## config.mk

```make
export PLATFORM = asap7
export DESIGN_NAME = i2c_cmd_sequencer
export DESIGN_NICKNAME = d
export VERILOG_FILES = /design/src/rtl/i2c_cmd_sequencer.sv
export SDC_FILE = /design/constraint.sdc
export NUM_CORES = 1
export LEC_CHECK = 0
export BUFFER_PORTS_ARGS = -buffer_cell BUFx3_ASAP7_75t_R
export CAP_MARGIN = 20
export CORE_ASPECT_RATIO = 0.9
export CORE_MARGIN = 0.75
export CORE_UTILIZATION = 35
export CORNER = BC
export DETAILED_ROUTE_END_ITERATION = 8
export GPL_TIMING_DRIVEN = 0
export PLACE_DENSITY = 0.65
export SETUP_SLACK_MARGIN = 15.0
export SYNTH_ARGS = -nofsm -noshare
export SYNTH_HDL_FRONTEND = slang
export SYNTH_SLANG_ARGS = --single-unit
```

## constraint.sdc

```tcl
# times in ps, capacitances in fF
create_clock -name clk -period 210 [get_ports clk]
set_clock_uncertainty 5 [all_clocks]
set_input_delay 0 -clock clk [delete_from_list [all_inputs] [get_ports clk]]
set_output_delay 0 -clock clk [all_outputs]
set_load 5 [all_outputs]
```

## src/rtl/i2c_cmd_sequencer.sv

```systemverilog
// i2c_cmd_sequencer: buffers host I2C commands in a FIFO and issues them
// one at a time to i2c_master, returning one response per command.
//   clk, rst_n          : clock, async active-low reset
//   cmd_*               : host command push (valid/ready)
//   rsp_*               : per-command response (valid/ready)
//   m_*                 : i2c_master start/addr/data/rw and status
//   fifo_count, idle    : queue occupancy and quiescent flag
module i2c_cmd_sequencer #(
  parameter int DEPTH        = 4,
  parameter int BUSY_TIMEOUT = 255
) (
  input  logic                     clk,
  input  logic                     rst_n,
  input  logic                     cmd_valid,
  output logic                     cmd_ready,
  input  logic                     cmd_rw,
  input  logic [6:0]               cmd_addr,
  input  logic [7:0]               cmd_data,
  output logic                     rsp_valid,
  input  logic                     rsp_ready,
  output logic                     rsp_rw,
  output logic [7:0]               rsp_data,
  output logic                     rsp_ack_error,
  output logic                     rsp_timeout,
  output logic                     m_start,
  output logic [6:0]               m_addr,
  output logic [7:0]               m_data_in,
  output logic                     m_rw,
  input  logic [7:0]               m_data_out,
  input  logic                     m_ack_error,
  input  logic                     m_busy,
  output logic [$clog2(DEPTH):0]   fifo_count,
  output logic                     idle
);

  localparam int AW = $clog2(DEPTH);
  localparam logic [AW:0] FULL = (AW+1)'(DEPTH);
  localparam logic [7:0]  TMO  = 8'(BUSY_TIMEOUT);

  typedef struct packed {
    logic       rw;
    logic [6:0] addr;
    logic [7:0] data;
  } cmd_t;

  typedef enum logic [2:0] {
    IDLE,
    LAUNCH,
    WAIT_BUSY,
    WAIT_DONE,
    RESPOND
  } state_t;

  cmd_t        mem [DEPTH];
  cmd_t        head;
  logic [AW-1:0] wptr;
  logic [AW-1:0] rptr;
  logic [AW:0] count;
  logic        push;
  logic        pop;
  state_t      state;
  logic [7:0]  tmo_cnt;
  logic [7:0]  tmo_inc;

  assign cmd_ready  = count < FULL;
  assign push       = cmd_valid && cmd_ready;
  assign pop        = (state == IDLE) && (count != '0) && !m_busy;
  assign head       = mem[rptr];
  assign fifo_count = count;
  assign idle       = (state == IDLE) && (count == '0);
  assign tmo_inc    = (tmo_cnt == 8'hFF) ? tmo_cnt : tmo_cnt + 8'd1;

  always_ff @(posedge clk) begin
    if (push) mem[wptr] <= {cmd_rw, cmd_addr, cmd_data};
  end

  always_ff @(posedge clk or negedge rst_n) begin
    if (!rst_n) begin
      wptr  <= '0;
      rptr  <= '0;
      count <= '0;
    end else begin
      if (push) wptr <= wptr + AW'(1);
      if (pop)  rptr <= rptr + AW'(1);
      if (push && !pop)
        count <= count + (AW+1)'(1);
      else if (pop && !push)
        count <= count - (AW+1)'(1);
    end
  end

  always_ff @(posedge clk or negedge rst_n) begin
    if (!rst_n) begin
      state         <= IDLE;
      tmo_cnt       <= '0;
      m_start       <= 1'b0;
      m_addr        <= '0;
      m_data_in     <= '0;
      m_rw          <= 1'b0;
      rsp_valid     <= 1'b0;
      rsp_rw        <= 1'b0;
      rsp_data      <= '0;
      rsp_ack_error <= 1'b0;
      rsp_timeout   <= 1'b0;
    end else begin
      m_start <= 1'b0;
      unique case (state)
        IDLE: begin
          if (pop) begin
            m_addr    <= head.addr;
            m_data_in <= head.data;
            m_rw      <= head.rw;
            m_start   <= 1'b1;
            state     <= LAUNCH;
          end
        end
        LAUNCH: begin
          tmo_cnt <= '0;
          state   <= WAIT_BUSY;
        end
        WAIT_BUSY: begin
          if (m_busy) begin
            state <= WAIT_DONE;
          end else begin
            tmo_cnt <= tmo_inc;
            if (tmo_inc == TMO) begin
              rsp_rw        <= m_rw;
              rsp_data      <= '0;
              rsp_ack_error <= 1'b0;
              rsp_timeout   <= 1'b1;
              rsp_valid     <= 1'b1;
              state         <= RESPOND;
            end
          end
        end
        WAIT_DONE: begin
          if (!m_busy) begin
            rsp_rw        <= m_rw;
            rsp_data      <= m_data_out;
            rsp_ack_error <= m_ack_error;
            rsp_timeout   <= 1'b0;
            rsp_valid     <= 1'b1;
            state         <= RESPOND;
          end
        end
        RESPOND: begin
          if (rsp_ready) begin
            rsp_valid <= 1'b0;
            state     <= IDLE;
          end
        end
        default: state <= IDLE;
      endcase
    end
  end

endmodule

```

# ---- Word-level counts from Yosys, hierarchy flattened
# Memories as Yosys holds them, arrays and structs flattened. A register that Yosys moved wholly into a read port is not among the register bits.
# Cells that the tools add are included.
dict set report classes {
  mul 0
  n_div 0
  addsub 5
  bitwise 0
  n_eq_ne 12
  shift 0
  order_cmp 1
  reduce_logical 22
  n_mux 34
}
# op n
set op_table {}
lappend op_table {{$mux 8} 5}
lappend op_table {{$pmux 8 s2} 2}
lappend op_table {{$mux 3} 7}
lappend op_table {{$eq 8x8->1 const B} 2}
lappend op_table {{$mux 1} 15}
lappend op_table {{$pmux 3 s5} 1}
lappend op_table {{$ne 2x2->1 const B} 5}
lappend op_table {{$add 8x1->8 const B} 1}
lappend op_table {{$reduce_and 4->1} 2}
lappend op_table {{$eq 3x2->1 const B} 2}
lappend op_table {{$logic_and 1x1->1} 6}
lappend op_table {{$logic_not 3->1} 2}
lappend op_table {{$pmux 1 s2} 3}
lappend op_table {{$reduce_bool 2->1} 3}
lappend op_table {{$reduce_bool 3->1} 2}
lappend op_table {{$reduce_and 5->1} 1}
lappend op_table {{$add 2x1->2 const B} 2}
lappend op_table {{$logic_not 1->1} 4}
lappend op_table {{$reduce_and 2->1} 2}
lappend op_table {{$add 3x1->3 const B} 1}
lappend op_table {{$eq 3x1->1 const B} 1}
lappend op_table {{$eq 3x3->1 const B} 1}
lappend op_table {{$lt 3x3->1 const B} 1}
lappend op_table {{$ne 3x3->1 const B} 1}
lappend op_table {{other kinds (2)} 2}
dict set report word_totals {
  romBits 0
  mem_bits_rw 64
  output_inout_bits 34
  inputBits 30
  n_memories 1
  elab_cells 86
  latch_bits 0
  register_bits 31
}
# name depth width rd rd_ports_with_merged_regs write_ports line_no
set mem_list {}
lappend mem_list {mem 4 16 1 1 1 54} ;# cmd_t mem [DEPTH];

# ---- Logic depth before layout (Yosys ltp)
# Gate-level depths: netlist of run 1.
dict set report logic_depth {
  word_depth 6
  mapped_depth 8
  depth_no_buf 7
}

# ---- Least setup slack after synthesis of run 1
# OpenSTA, ideal clock, no wires.
dict set report synth_timing {
  path_kind {flip-flop to flip-flop}
  from {register count[2], in the netlist fifo_count[2]}
  to {register count[1], in the netlist fifo_count[1]}
  path_stages_with_launch 8
  n_path_buf 1
  period_less_slack_ps 243.0
  path_slack_ps -33.0
  t_arrival_ps 223.3
  setup_time_ps 14.7
  t_required_ps 190.3
  path_cell_list {DFFASRHQNx1 -> AND3x1 -> OR5x1 -> BUFx2 -> NAND2x1 -> FAx1 -> NAND2x1 -> OA21x2}
}
dict set report synth_via {
  elab_chain_len 6
  word_cells_on_any_way 11
  classes_between {1 x order compare; 1 x mux; 9 x reduce/logical}
}
# item line_no
set synth_rtl {}
lappend synth_rtl {{start, declared} 58} ;# logic [AW:0] count;
lappend synth_rtl {{start signal, assigned} 86} ;# count <= count + (AW+1)'(1);
lappend synth_rtl {{start signal, assigned} 88} ;# count <= count - (AW+1)'(1);
lappend synth_rtl {{parallel branches: the longest is 6 deep, another holds $lt 3x3->1} -}
# Several ways; the timed one is not identified.
# A chain may end at the register's enable or synchronous reset.

# ---- Worst setup path in the final report of run 1
# Ends and elaborated chain as after synthesis.

==> results of run 1 <==
-- worst min-delay path: cells and delay by family --
kind,cells,cell delay (ps)
buffers and inverters,4,88
-- per-stage QoR --
stage	hold WS, ps	area, um^2	worst slack (ps)
after floorplan	-21.9	76.3	-19.0
after global placement	12.4	84.7	-13.7
after detailed placement	12.5	84.7	-15.9
after CTS	1.24	98.0	1.08
after global routing	0.811	99.2	-5.66
final	-0.109	99.2	1.78
-- cells in the final DEF, fill, tap and decap left out, types with 4 or more instances in the layout --
master | synthesis | layout
AND3x1 | 10 | 10
BUFx2 | 28 | 133
OA21x2 | 24 | 24
XNOR2x2 | 7 | 7
DFFHQNx1 | 64 | 64
OA211x2 | 32 | 32
BUFx4 | 0 | 9
OR4x1 | 12 | 12
AO21x1 | 73 | 73
OR3x1 | 22 | 22
INVx1 | 95 | 93
OAI21x1 | 11 | 11
DFFASRHQNx1 | 47 | 47
NOR2x1 | 65 | 64
NAND2x1 | 36 | 35
TIEHIx1 | 1 | 47
BUFx3 | 1 | 96
AND2x2 | 5 | 4
AO22x1 | 4 | 4
BUFx6f | 3 | 11
-- kinds of logic (layout without fill, tap and decap cells) --
| family | after synthesis | count (layout) | synth area share |
|---|---|---|---|
| buffers and inverters | 127 | 355 | 0.0907 |
| other | 1 | 47 | 0.000590 |
| AND/OR/NAND/NOR | 156 | 156 | 0.188 |
| flip-flops | 111 | 111 | 0.492 |
| XOR/XNOR | 7 | 7 | 0.0152 |
| adder cells (fa/ha/maj) | 1 | 1 | 0.00275 |
| AO/OA/AOI/OAI | 152 | 152 | 0.210 |
-- repair_timing --
action | CTS | global route
gates resized for setup | 11 | 15
setup buffers | 24 | 8
hold buffers | 114 | 1
pin swaps | 7 | 5
setup endpoints to repair | 34 | 73
gates cloned | 2 | 0
endpoints found under the hold margin | 138 | 1
-- cell usage after synthesis (all sizes together), types with 3 or more instances --
master,number,area [um^2]
AND2,5,0.437
AND3,10,0.875
AO21,73,6.39
AO22,4,0.525
BUF,32,2.57
DFFASRHQN,47,17.8
DFFHQN,64,18.7
INV,95,4.16
NAND2,36,3.15
NOR2,65,5.69
OA21,24,2.45
OA211,32,3.73
OAI21,11,1.28
OAI22,3,0.437
OR3,24,2.13
OR4,12,1.22
XNOR2,7,1.12
-- power groups by stage --
stage	Sequential, mW	Clock, mW	Combinational [mW]
2_1_floorplan	1.71	0	1.59
3_3_place_gp	1.72	0	1.94
3_5_place_dp	1.73	0	1.95
4_1_cts	1.68	0.478	2.15
5_1_grt	1.70	0.500	2.27
6_report	1.68	0.474	2.19
-- layout make-up --
| type | count | area (um^2) |
|---|---|---|
| Inverter | 95 | 4.20 |
| Tie cell | 47 | 2.06 |
| Timing Repair Buffer | 212 | 17.2 |
| Fill cell | 1039 | 107 |
| Buffer | 32 | 3.15 |
| Tap cell | 100 | 2.92 |
| Clock inverter | 7 | 1.31 |
| Sequential cell | 111 | 36.5 |
| Multi-Input combinational cell | 316 | 31.0 |
| Clock buffer | 9 | 0.919 |
-- registers in the layout (all words and copies together) (netlist names), 2 cells and up --
| signal | cells |
|---|---|
| fifo_count | 3 |
| m_addr | 7 |
| m_data_in | 8 |
| mem | 64 |
| rptr | 2 |
| rsp_data | 8 |
| state | 3 |
| tmo_cnt | 8 |
| wptr | 2 |
-- metal layers --
| metal | wire [um] | vias to the layer above |
|---|---|---|
| M1 | - | 2292 |
| M2 | 636 | 3152 |
| M3 | 868 | 279 |
| M4 | 136 | 46 |
| M5 | 29 | 0 |
| M6 | 0 | 0 |
| M7 | 0 | - |
-- how the worst max path moves through the flow --
stage	endpoint	slack [ps]	depth (start not counted)
6_report	fifo_count[1]	2	7
5_1_grt	fifo_count[1]	-6	7
4_1_cts	fifo_count[1]	1	7
3_5_place_dp	fifo_count[1]	-16	7
3_3_place_gp	fifo_count[1]	-14	7
2_1_floorplan	fifo_count[1]	-19	7
==> flow_summary.json, run 1 <==
{
  "cts.sinks": 111,
  "p_comb_frac": 0.504,
  "syn_area_um2": 74.1,
  "crit_path_cell_trace": "AND3x1 > OR5x1 > BUFx6f > NAND2x2 > FAx1 > NAND2x1 > OA21x2",
  "fin_hold_ws_ps": -0.109,
  "rrSetupSlack_ps": 2,
  "crit_fanout": 3,
  "layout_min_cycle_time_ps": 208,
  "cp_data_required_time_ps": 249,
  "critical-path-top-delay-family": "simple AND/OR/NAND/NOR gates",
  "crit_path_max_incr_delay_ps": 46,
  "post-route-drc-count": 0,
  "ys_warn_count": 1,
  "ir_drop_mv": 11.8,
  "regToRegStartpoint": "fifo_count[2]",
  "busiest_layer": "M2",
  "ys.flop_type": "DFFHQNx1",
  "fp.dieArea_um2": 258,
  "violations": "negative hold slack",
  "chipWidth_um": 16.8,
  "intPower_mw": 2.71,
  "avgSynthCellArea_um2": 0.134,
  "slew_viol_final": 0,
  "setup_tns_ps": 0,
  "maxCapViolCount": 0,
  "cts_root_buf": "BUFx4",
  "switchingPower_mw": 1.62,
  "run_status": "finished, violations left",
  "ys_ff_latch": 111,
  "worst_pin_slew_ps": 163,
  "globalRouteOverflowTotal": 0,
  "rsz0062_at_grt": "true",
  "hold_class": "in2async",
  "grt_max_degree": 48,
  "post_drt_wl_per_cell_um": 1.80,
  "fin_nets": 855,
  "dr.pass1.iters": 3,
  "routabilityCongestion": 0.549,
  "ys_async_sr_fraction": 0.423,
  "clk_pin_slew_ps": 28,
  "portBuffers": 63,
  "hold_violations": 6,
  "grt_pass1_vias": 5411,
  "timing.final.crit_share": 0.992,
  "r2r_cells": 7,
  "route.vias.total": 5769,
  "die_y_um": 15.3,
  "critPathBufInv": 1,
  "synthCells": 555,
  "cpMaxStageDelayCell": "DFFASRHQNx1",
  "first_iter_violations": 93,
  "power.clock.fraction": 0.109,
  "dp_hpwl_um": 1090,
  "power_frac_seq": 0.387,
  "ctsLongestPathBuffers": 2,
  "grt_pass1_wl_um": 2620,
  "wirelength_um": 1670,
  "final_cells": 929,
  "viasPerCell": 6.21,
  "n_antenna_cell": 0,
  "cts_tree": "done",
  "arrival_ps": 247,
  "drive_gt1_frac": 0.407,
  "ys_seq_area_frac": 0.492,
  "powerDensity_nw_per_um2": 43700,
  "insertion_delay_ps": 55,
  "dp_cells": 764,
  "htree_levels": 3,
  "core_area_um2": 206,
  "endpoint_kind": "flip-flop",
  "track_usage": 0.0799,
  "r2r_end": "fifo_count[1]",
  "start_kind": "flip-flop",
  "initial_core_util": 0.359,
  "rows": 50,
  "max_freq_mhz": 4800,
  "critPathLaunch": "fifo_count[2]",
  "grt_use_m2": 0.176,
  "layout-area-overhead-vs-synth_pct": 33.9,
  "io_pins": 64,
  "critical_path_class": "reg2reg",
  "swShare": 0.374,
  "numCtsBuffers": 9,
  "synth.distinct_cells": 28,
  "setup_violations": 0,
  "postLayoutCoreUtil": 0.481,
  "p_total_mw": 4.33,
  "use_m4": 0.0199,
  "ant_nets": 0,
  "grtUsagem3": 0.174,
  "p_leak_nw": 56.8,
  "slew_headroom": 0.491
}
(Power assumes the default switching activity.)
==> run 2, diff against run 1 <==
==> constraint.sdc (replaced) <==
# times in ps, capacitances in fF
create_clock -name clk -period 190 [get_ports clk]
set_clock_uncertainty 5 [all_clocks]
set_input_delay 0 -clock clk [delete_from_list [all_inputs] [get_ports clk]]
set_output_delay 0 -clock clk [all_outputs]
set_load 5 [all_outputs]
==> run 2 against run 1 <==
  * The flow finishes with violations (negative hold slack, negative setup slack)
  * Clock power is 9.1% higher
  * Final area is 1.4% higher
  * Via count hardly changed
  * Sequential cell count stayed put
  * Setup slack worse by 13 ps
  * Critical path type unchanged
==> flow_summary.json, run 2 (synthesized netlist as in run 1, its figures left out) <==
{
  "run_status": "finished, violations left",
  "violations": "negative hold slack, negative setup slack",
  "cpMaxStageDelayCell": "DFFASRHQNx1",
  "post_drt_wl_per_cell_um": 1.82,
  "power.clock.fraction": 0.107,
  "intPower_mw": 3.06,
  "arrival_ps": 236,
  "io_pins": 64,
  "routabilityCongestion": 0.568,
  "largest-register": "mem",
  "final_common_cell": "BUFx2",
  "fp.dieArea_um2": 258,
  "ant_nets": 0,
  "cp_data_required_time_ps": 225,
  "cts_tree": "done",
  "worst_pin_slew_ps": 169,
  "start_kind": "flip-flop",
  "rows": 50,
  "post-route-drc-count": 0,
  "power_frac_seq": 0.382,
  "viasPerCell": 6.19,
  "grt_pass1_wl_um": 2720,
  "ir_drop_mv": 12.0,
  "timing.final.crit_share": 1.06,
  "initial_core_util": 0.359,
  "n_antenna_cell": 0,
  "switchingPower_mw": 1.78,
  "track_usage": 0.0834,
  "dr.pass1.iters": 4,
  "p_comb_frac": 0.511,
  "p_leak_nw": 58.9,
  "insertion_delay_ps": 53,
  "final_cells": 932,
  "dp_hpwl_um": 1120,
  "maxCapViolCount": 0,
  "grt_pass1_vias": 5598,
  "powerDensity_nw_per_um2": 48100,
  "wl_m2_um": 633,
  "numCtsBuffers": 9,
  "dp_cells": 764,
  "portBuffers": 63,
  "worst_slack_ps": -11.6,
  "core_area_um2": 206,
  "slew_viol_final": 0,
  "htree_levels": 3,
  "fin_nets": 858,
  "chipWidth_um": 16.8,
  "fin_hold_ws_ps": -2.92,
  "layout_min_cycle_time_ps": 202,
  "max_freq_mhz": 4960,
  "drive_gt1_frac": 0.415,
  "largest_register_ff_count": 64,
  "layout-area-overhead-vs-synth_pct": 35.8,
  "r2r_end": "fifo_count[1]",
  "cts_root_buf": "BUFx4",
  "rsz0062_at_grt": "true",
  "route.vias.total": 5772,
  "hold_class": "in2async",
  "swShare": 0.368,
  "critical_path_class": "reg2reg",
  "globalRouteOverflowTotal": 0,
  "wl_m4_um": 156,
  "m3_length_um": 880,
  "wirelength_um": 1700,
  "crit_path_cell_trace": "INVx2 > OR5x1 > BUFx6f > NAND2x2 > FAx1 > NAND2x1 > OA21x2",
  "final_cell_mix": "BUFx2 (122), BUFx3 (98), INVx1 (91), AO21x1 (73)",
  "endpoint_kind": "flip-flop",
  "rrSetupSlack_ps": -12,
  "die_y_um": 15.3,
  "clk_pin_slew_ps": 24,
  "setup_tns_ps": -147,
  "crit_fanout": 3,
  "setup_violations": 24,
  "grt_max_degree": 48,
  "crit_path_max_incr_delay_ps": 50,
  "slew_headroom": 0.471,
  "hold_violations": 2,
  "cts.sinks": 111,
  "r2r_cells": 7,
  "regToRegStartpoint": "state[1]",
  "ctsLongestPathBuffers": 2,
  "first_iter_violations": 87
}
[run 2: final cells by class]
| class | count | area, um^2 |
|---|---|---|
| fill | 1014 | 106 |
| sequential | 111 | 36.5 |
| multi-input combinational | 316 | 31.2 |
| timing repair buffer | 215 | 17.5 |
| inverter | 95 | 4.23 |
| buffer | 32 | 3.97 |
| tap | 100 | 2.92 |
| tie | 47 | 2.06 |
| clock buffer | 10 | 1.15 |
| clock inverter | 6 | 1.09 |
[run 2: what timing repair did]
item,in CTS,in global routing
setup buffers,30,4
pin swaps,13,5
hold buffers,116,0
gates resized for setup,51,19
endpoints found under the hold margin,138,0
endpoints found under the setup margin,109,96
gates cloned,1,1
[run 2: critical path: cells and delay by family, from the launching register on]
family / cells / cell delay, ps
AOI/OAI and AO/OA: 1 / 16
adders and majority gates: 1 / 34
buffers and inverters: 2 / 27
DFF: 1 / 50
and+or+nand+nor: 3 / 56
[run 2: layer usage]
layer  share of wire  global-route usage
M2              0.37               0.183
M4             0.092              0.0233
M6                 0                   0
M5             0.016              0.0144
M7                 0                   0
M3              0.52               0.182
[run 2: worst max path at each step]
stage | start | to | depth (start not counted)
4_1_cts | fifo_count[1] | fifo_count[1] | 7
3_5_place_dp | fifo_count[2] | fifo_count[1] | 7
3_3_place_gp | fifo_count[2] | fifo_count[1] | 7
6_report | state[1] | fifo_count[1] | 7
2_1_floorplan | fifo_count[2] | fifo_count[1] | 7
5_1_grt | fifo_count[2] | fifo_count[1] | 7
[run 2: metrics by stage]
step / power, mW / worst slack, ps / instance area (um^2) / utilization
floorplan: 3.64 / -39.0 / 76.4 / -
global placement: 4.05 / -33.6 / 84.8 / 0.411
detailed placement: 4.08 / -35.5 / 84.8 / 0.411
CTS: 4.80 / -9.91 / 99.6 / 0.483
global route: 4.99 / -17.4 / 101 / 0.488
finish: 4.84 / -11.6 / 101 / 0.488
[run 2: power groups by stage]
| stage | combinational [mW] | clock (mW) | sequential, mW |
|---|---|---|---|
| after floorplan | 1.75 | 0 | 1.89 |
| after global placement | 2.14 | 0 | 1.90 |
| after detailed placement | 2.17 | 0 | 1.91 |
| after CTS | 2.43 | 0.523 | 1.85 |
| after global routing | 2.58 | 0.546 | 1.87 |
| final | 2.47 | 0.517 | 1.85 |
==> run 3, diff against run 2 <==
--- a/config.mk
+++ b/config.mk
@@ -11,6 +11,7 @@
 export CORE_MARGIN = 0.75
 export CORE_UTILIZATION = 35
 export CORNER = BC
+export CTS_BUF_LIST = BUFx4_ASAP7_75t_R BUFx8_ASAP7_75t_R BUFx16f_ASAP7_75t_R
 export DETAILED_ROUTE_END_ITERATION = 8
 export GPL_TIMING_DRIVEN = 0
 export PLACE_DENSITY = 0.65
==> run 3 against run 2 <==
  * The run still ends with negative hold slack, negative setup slack unresolved
  * Sequential share of layout area is 0.063 points higher
  * Fmax is 0.21% lower
  * Routed wire length hardly changed
  * Critical path type unchanged
  * Critical endpoint unchanged
  * Via count hardly changed
  * Sequential power hardly changed
  * Clock power is 6.6% lower
  * Largest cell class unchanged
  * Register-to-register slack hardly changed
  * Final cell count stayed put
==> flow_summary.json, run 3 (synthesized netlist as in run 1, its figures left out) <==
{
  "fp.dieArea_um2": 258,
  "cts_root_buf": "BUFx4",
  "layout-area-overhead-vs-synth_pct": 35.6,
  "numCtsBuffers": 9,
  "portBuffers": 63,
  "p_total_mw": 4.80,
  "place_area_um2": 84.8,
  "ctsLongestPathBuffers": 2,
  "design_area_um2": 100,
  "violations": "negative hold slack, negative setup slack",
  "insertion_delay_ps": 53,
  "worst_pin_slew_ps": 166,
  "globalRouteOverflowTotal": 0,
  "final_cell_mix": "BUFx2 (122), BUFx3 (98), INVx1 (91), AO21x1 (73)",
  "track_usage": 0.0834,
  "critical_path_class": "reg2reg",
  "routabilityCongestion": 0.568,
  "viasPerCell": 6.20,
  "max_freq_mhz": 4950,
  "route.vias.total": 5775,
  "htree_levels": 3,
  "rrSetupSlack_ps": -12,
  "initial_core_util": 0.359,
  "hold_violations": 2,
  "fin_hold_ws_ps": -1.43,
  "ir_drop_mv": 12.0,
  "grt_pass1_wl_um": 2720,
  "first_iter_violations": 95,
  "grt_max_degree": 48,
  "hold_class": "in2async",
  "wirelength_um": 1700,
  "maxCapViolCount": 0,
  "r2r_end": "fifo_count[1]",
  "p_leak_nw": 58.7,
  "clk_pin_slew_ps": 25,
  "grt_pass1_vias": 5597,
  "fin_nets": 858,
  "worst_slack_ps": -12.0,
  "num-fill-cells": 1015,
  "endpoint_kind": "flip-flop",
  "rows": 50,
  "n_antenna_cell": 0,
  "setup_violations": 24,
  "register_area_um2": 36.5,
  "core_area_um2": 206,
  "rsz0062_at_grt": "true",
  "start_kind": "flip-flop",
  "post-route-drc-count": 0,
  "regToRegStartpoint": "state[1]",
  "post_drt_wl_per_cell_um": 1.82,
  "postLayoutCoreUtil": 0.487,
  "io_pins": 64,
  "largest_register_ff_count": 64,
  "drive_gt1_frac": 0.415,
  "cts_tree": "done",
  "multi_input_area_um2": 31.2,
  "dp_hpwl_um": 1120,
  "run_status": "finished, violations left",
  "ant_nets": 0,
  "chipWidth_um": 16.8,
  "dr.pass1.iters": 4,
  "cp_data_required_time_ps": 224,
  "slew_headroom": 0.482,
  "die_y_um": 15.3,
  "r2r_cells": 7,
  "largest-register": "mem",
  "arrival_ps": 236,
  "timing.final.crit_share": 1.06,
  "critPathLaunch": "state[1]",
  "cts.sinks": 111,
  "powerDensity_nw_per_um2": 47800,
  "layout_min_cycle_time_ps": 202,
  "final_common_cell": "BUFx2",
  "slew_viol_final": 0,
  "crit_fanout": 3
}
==> run 3: cell types whose count changed in the layout (fill, tap and decap cells not counted), sizes merged <==
cell  change
INV       +1
BUF       -1
==> run 3: routing by layer <==
metal  vias to the layer above  part of all wire  wire, um  track usage
M7                           -                 0         0            0
M6                           0                 0         0            0
M5                           0             0.016        28       0.0144
M4                          39             0.095       162       0.0233
M3                         330              0.52       876        0.182
M2                        3108              0.37       632        0.183
M1                        2298                 -         -            -
==> run 3: final cells by class <==
type | count | share of cell area
multi-input combinational | 316 | 0.311
tap | 100 | 0.0290
clock inverter | 7 | 0.0115
timing repair buffer | 215 | 0.174
clock buffer | 9 | 0.00914
tie | 47 | 0.0205
sequential | 111 | 0.363
inverter | 95 | 0.0421
buffer | 32 | 0.0395
==> run 3: report_power, final <==
group | internal, mW | switching, mW
Sequential | 1.57 | 0.279
Combinational | 1.30 | 1.17
Clock | 0.149 | 0.334
==> run 3: per-stage QoR <==
stage / cells / setup slack (ps) / TNS, ps
after floorplan: 601 / -39.0 / -420
after global placement: 764 / -33.6 / -547
after detailed placement: 764 / -35.5 / -633
after CTS: 927 / -9.91 / -95.0
after global routing: 932 / -17.4 / -282
final: 932 / -12.0 / -147
==> run 3: worst max path at each step <==
| stage | depth (start not counted) | endpoint | slack, ps |
|---|---|---|---|
| 3_3_place_gp | 7 | fifo_count[1] | -34 |
| 4_1_cts | 7 | fifo_count[1] | -10 |
| 6_report | 7 | fifo_count[1] | -12 |
| 5_1_grt | 7 | fifo_count[1] | -17 |
| 3_5_place_dp | 7 | fifo_count[1] | -35 |
| 2_1_floorplan | 7 | fifo_count[1] | -39 |
==> run 3: what timing repair did <==
action / 4_1_cts / 5_1_grt
hold buffers: 116 / 0
resized for setup: 51 / 19
endpoints found under the setup margin: 109 / 96
setup buffers: 30 / 4
endpoints found under the hold margin: 138 / 0
pin swaps: 13 / 5
gates cloned: 1 / 1
==> run 3: critical path: stages (launching register included) <==
cell and delay (ps):
DFFASRHQNx1 50, INVx2 10, OR5x1 37, BUFx6f 17, NAND2x2 7, FAx1 34, NAND2x1 11, OA21x2 16
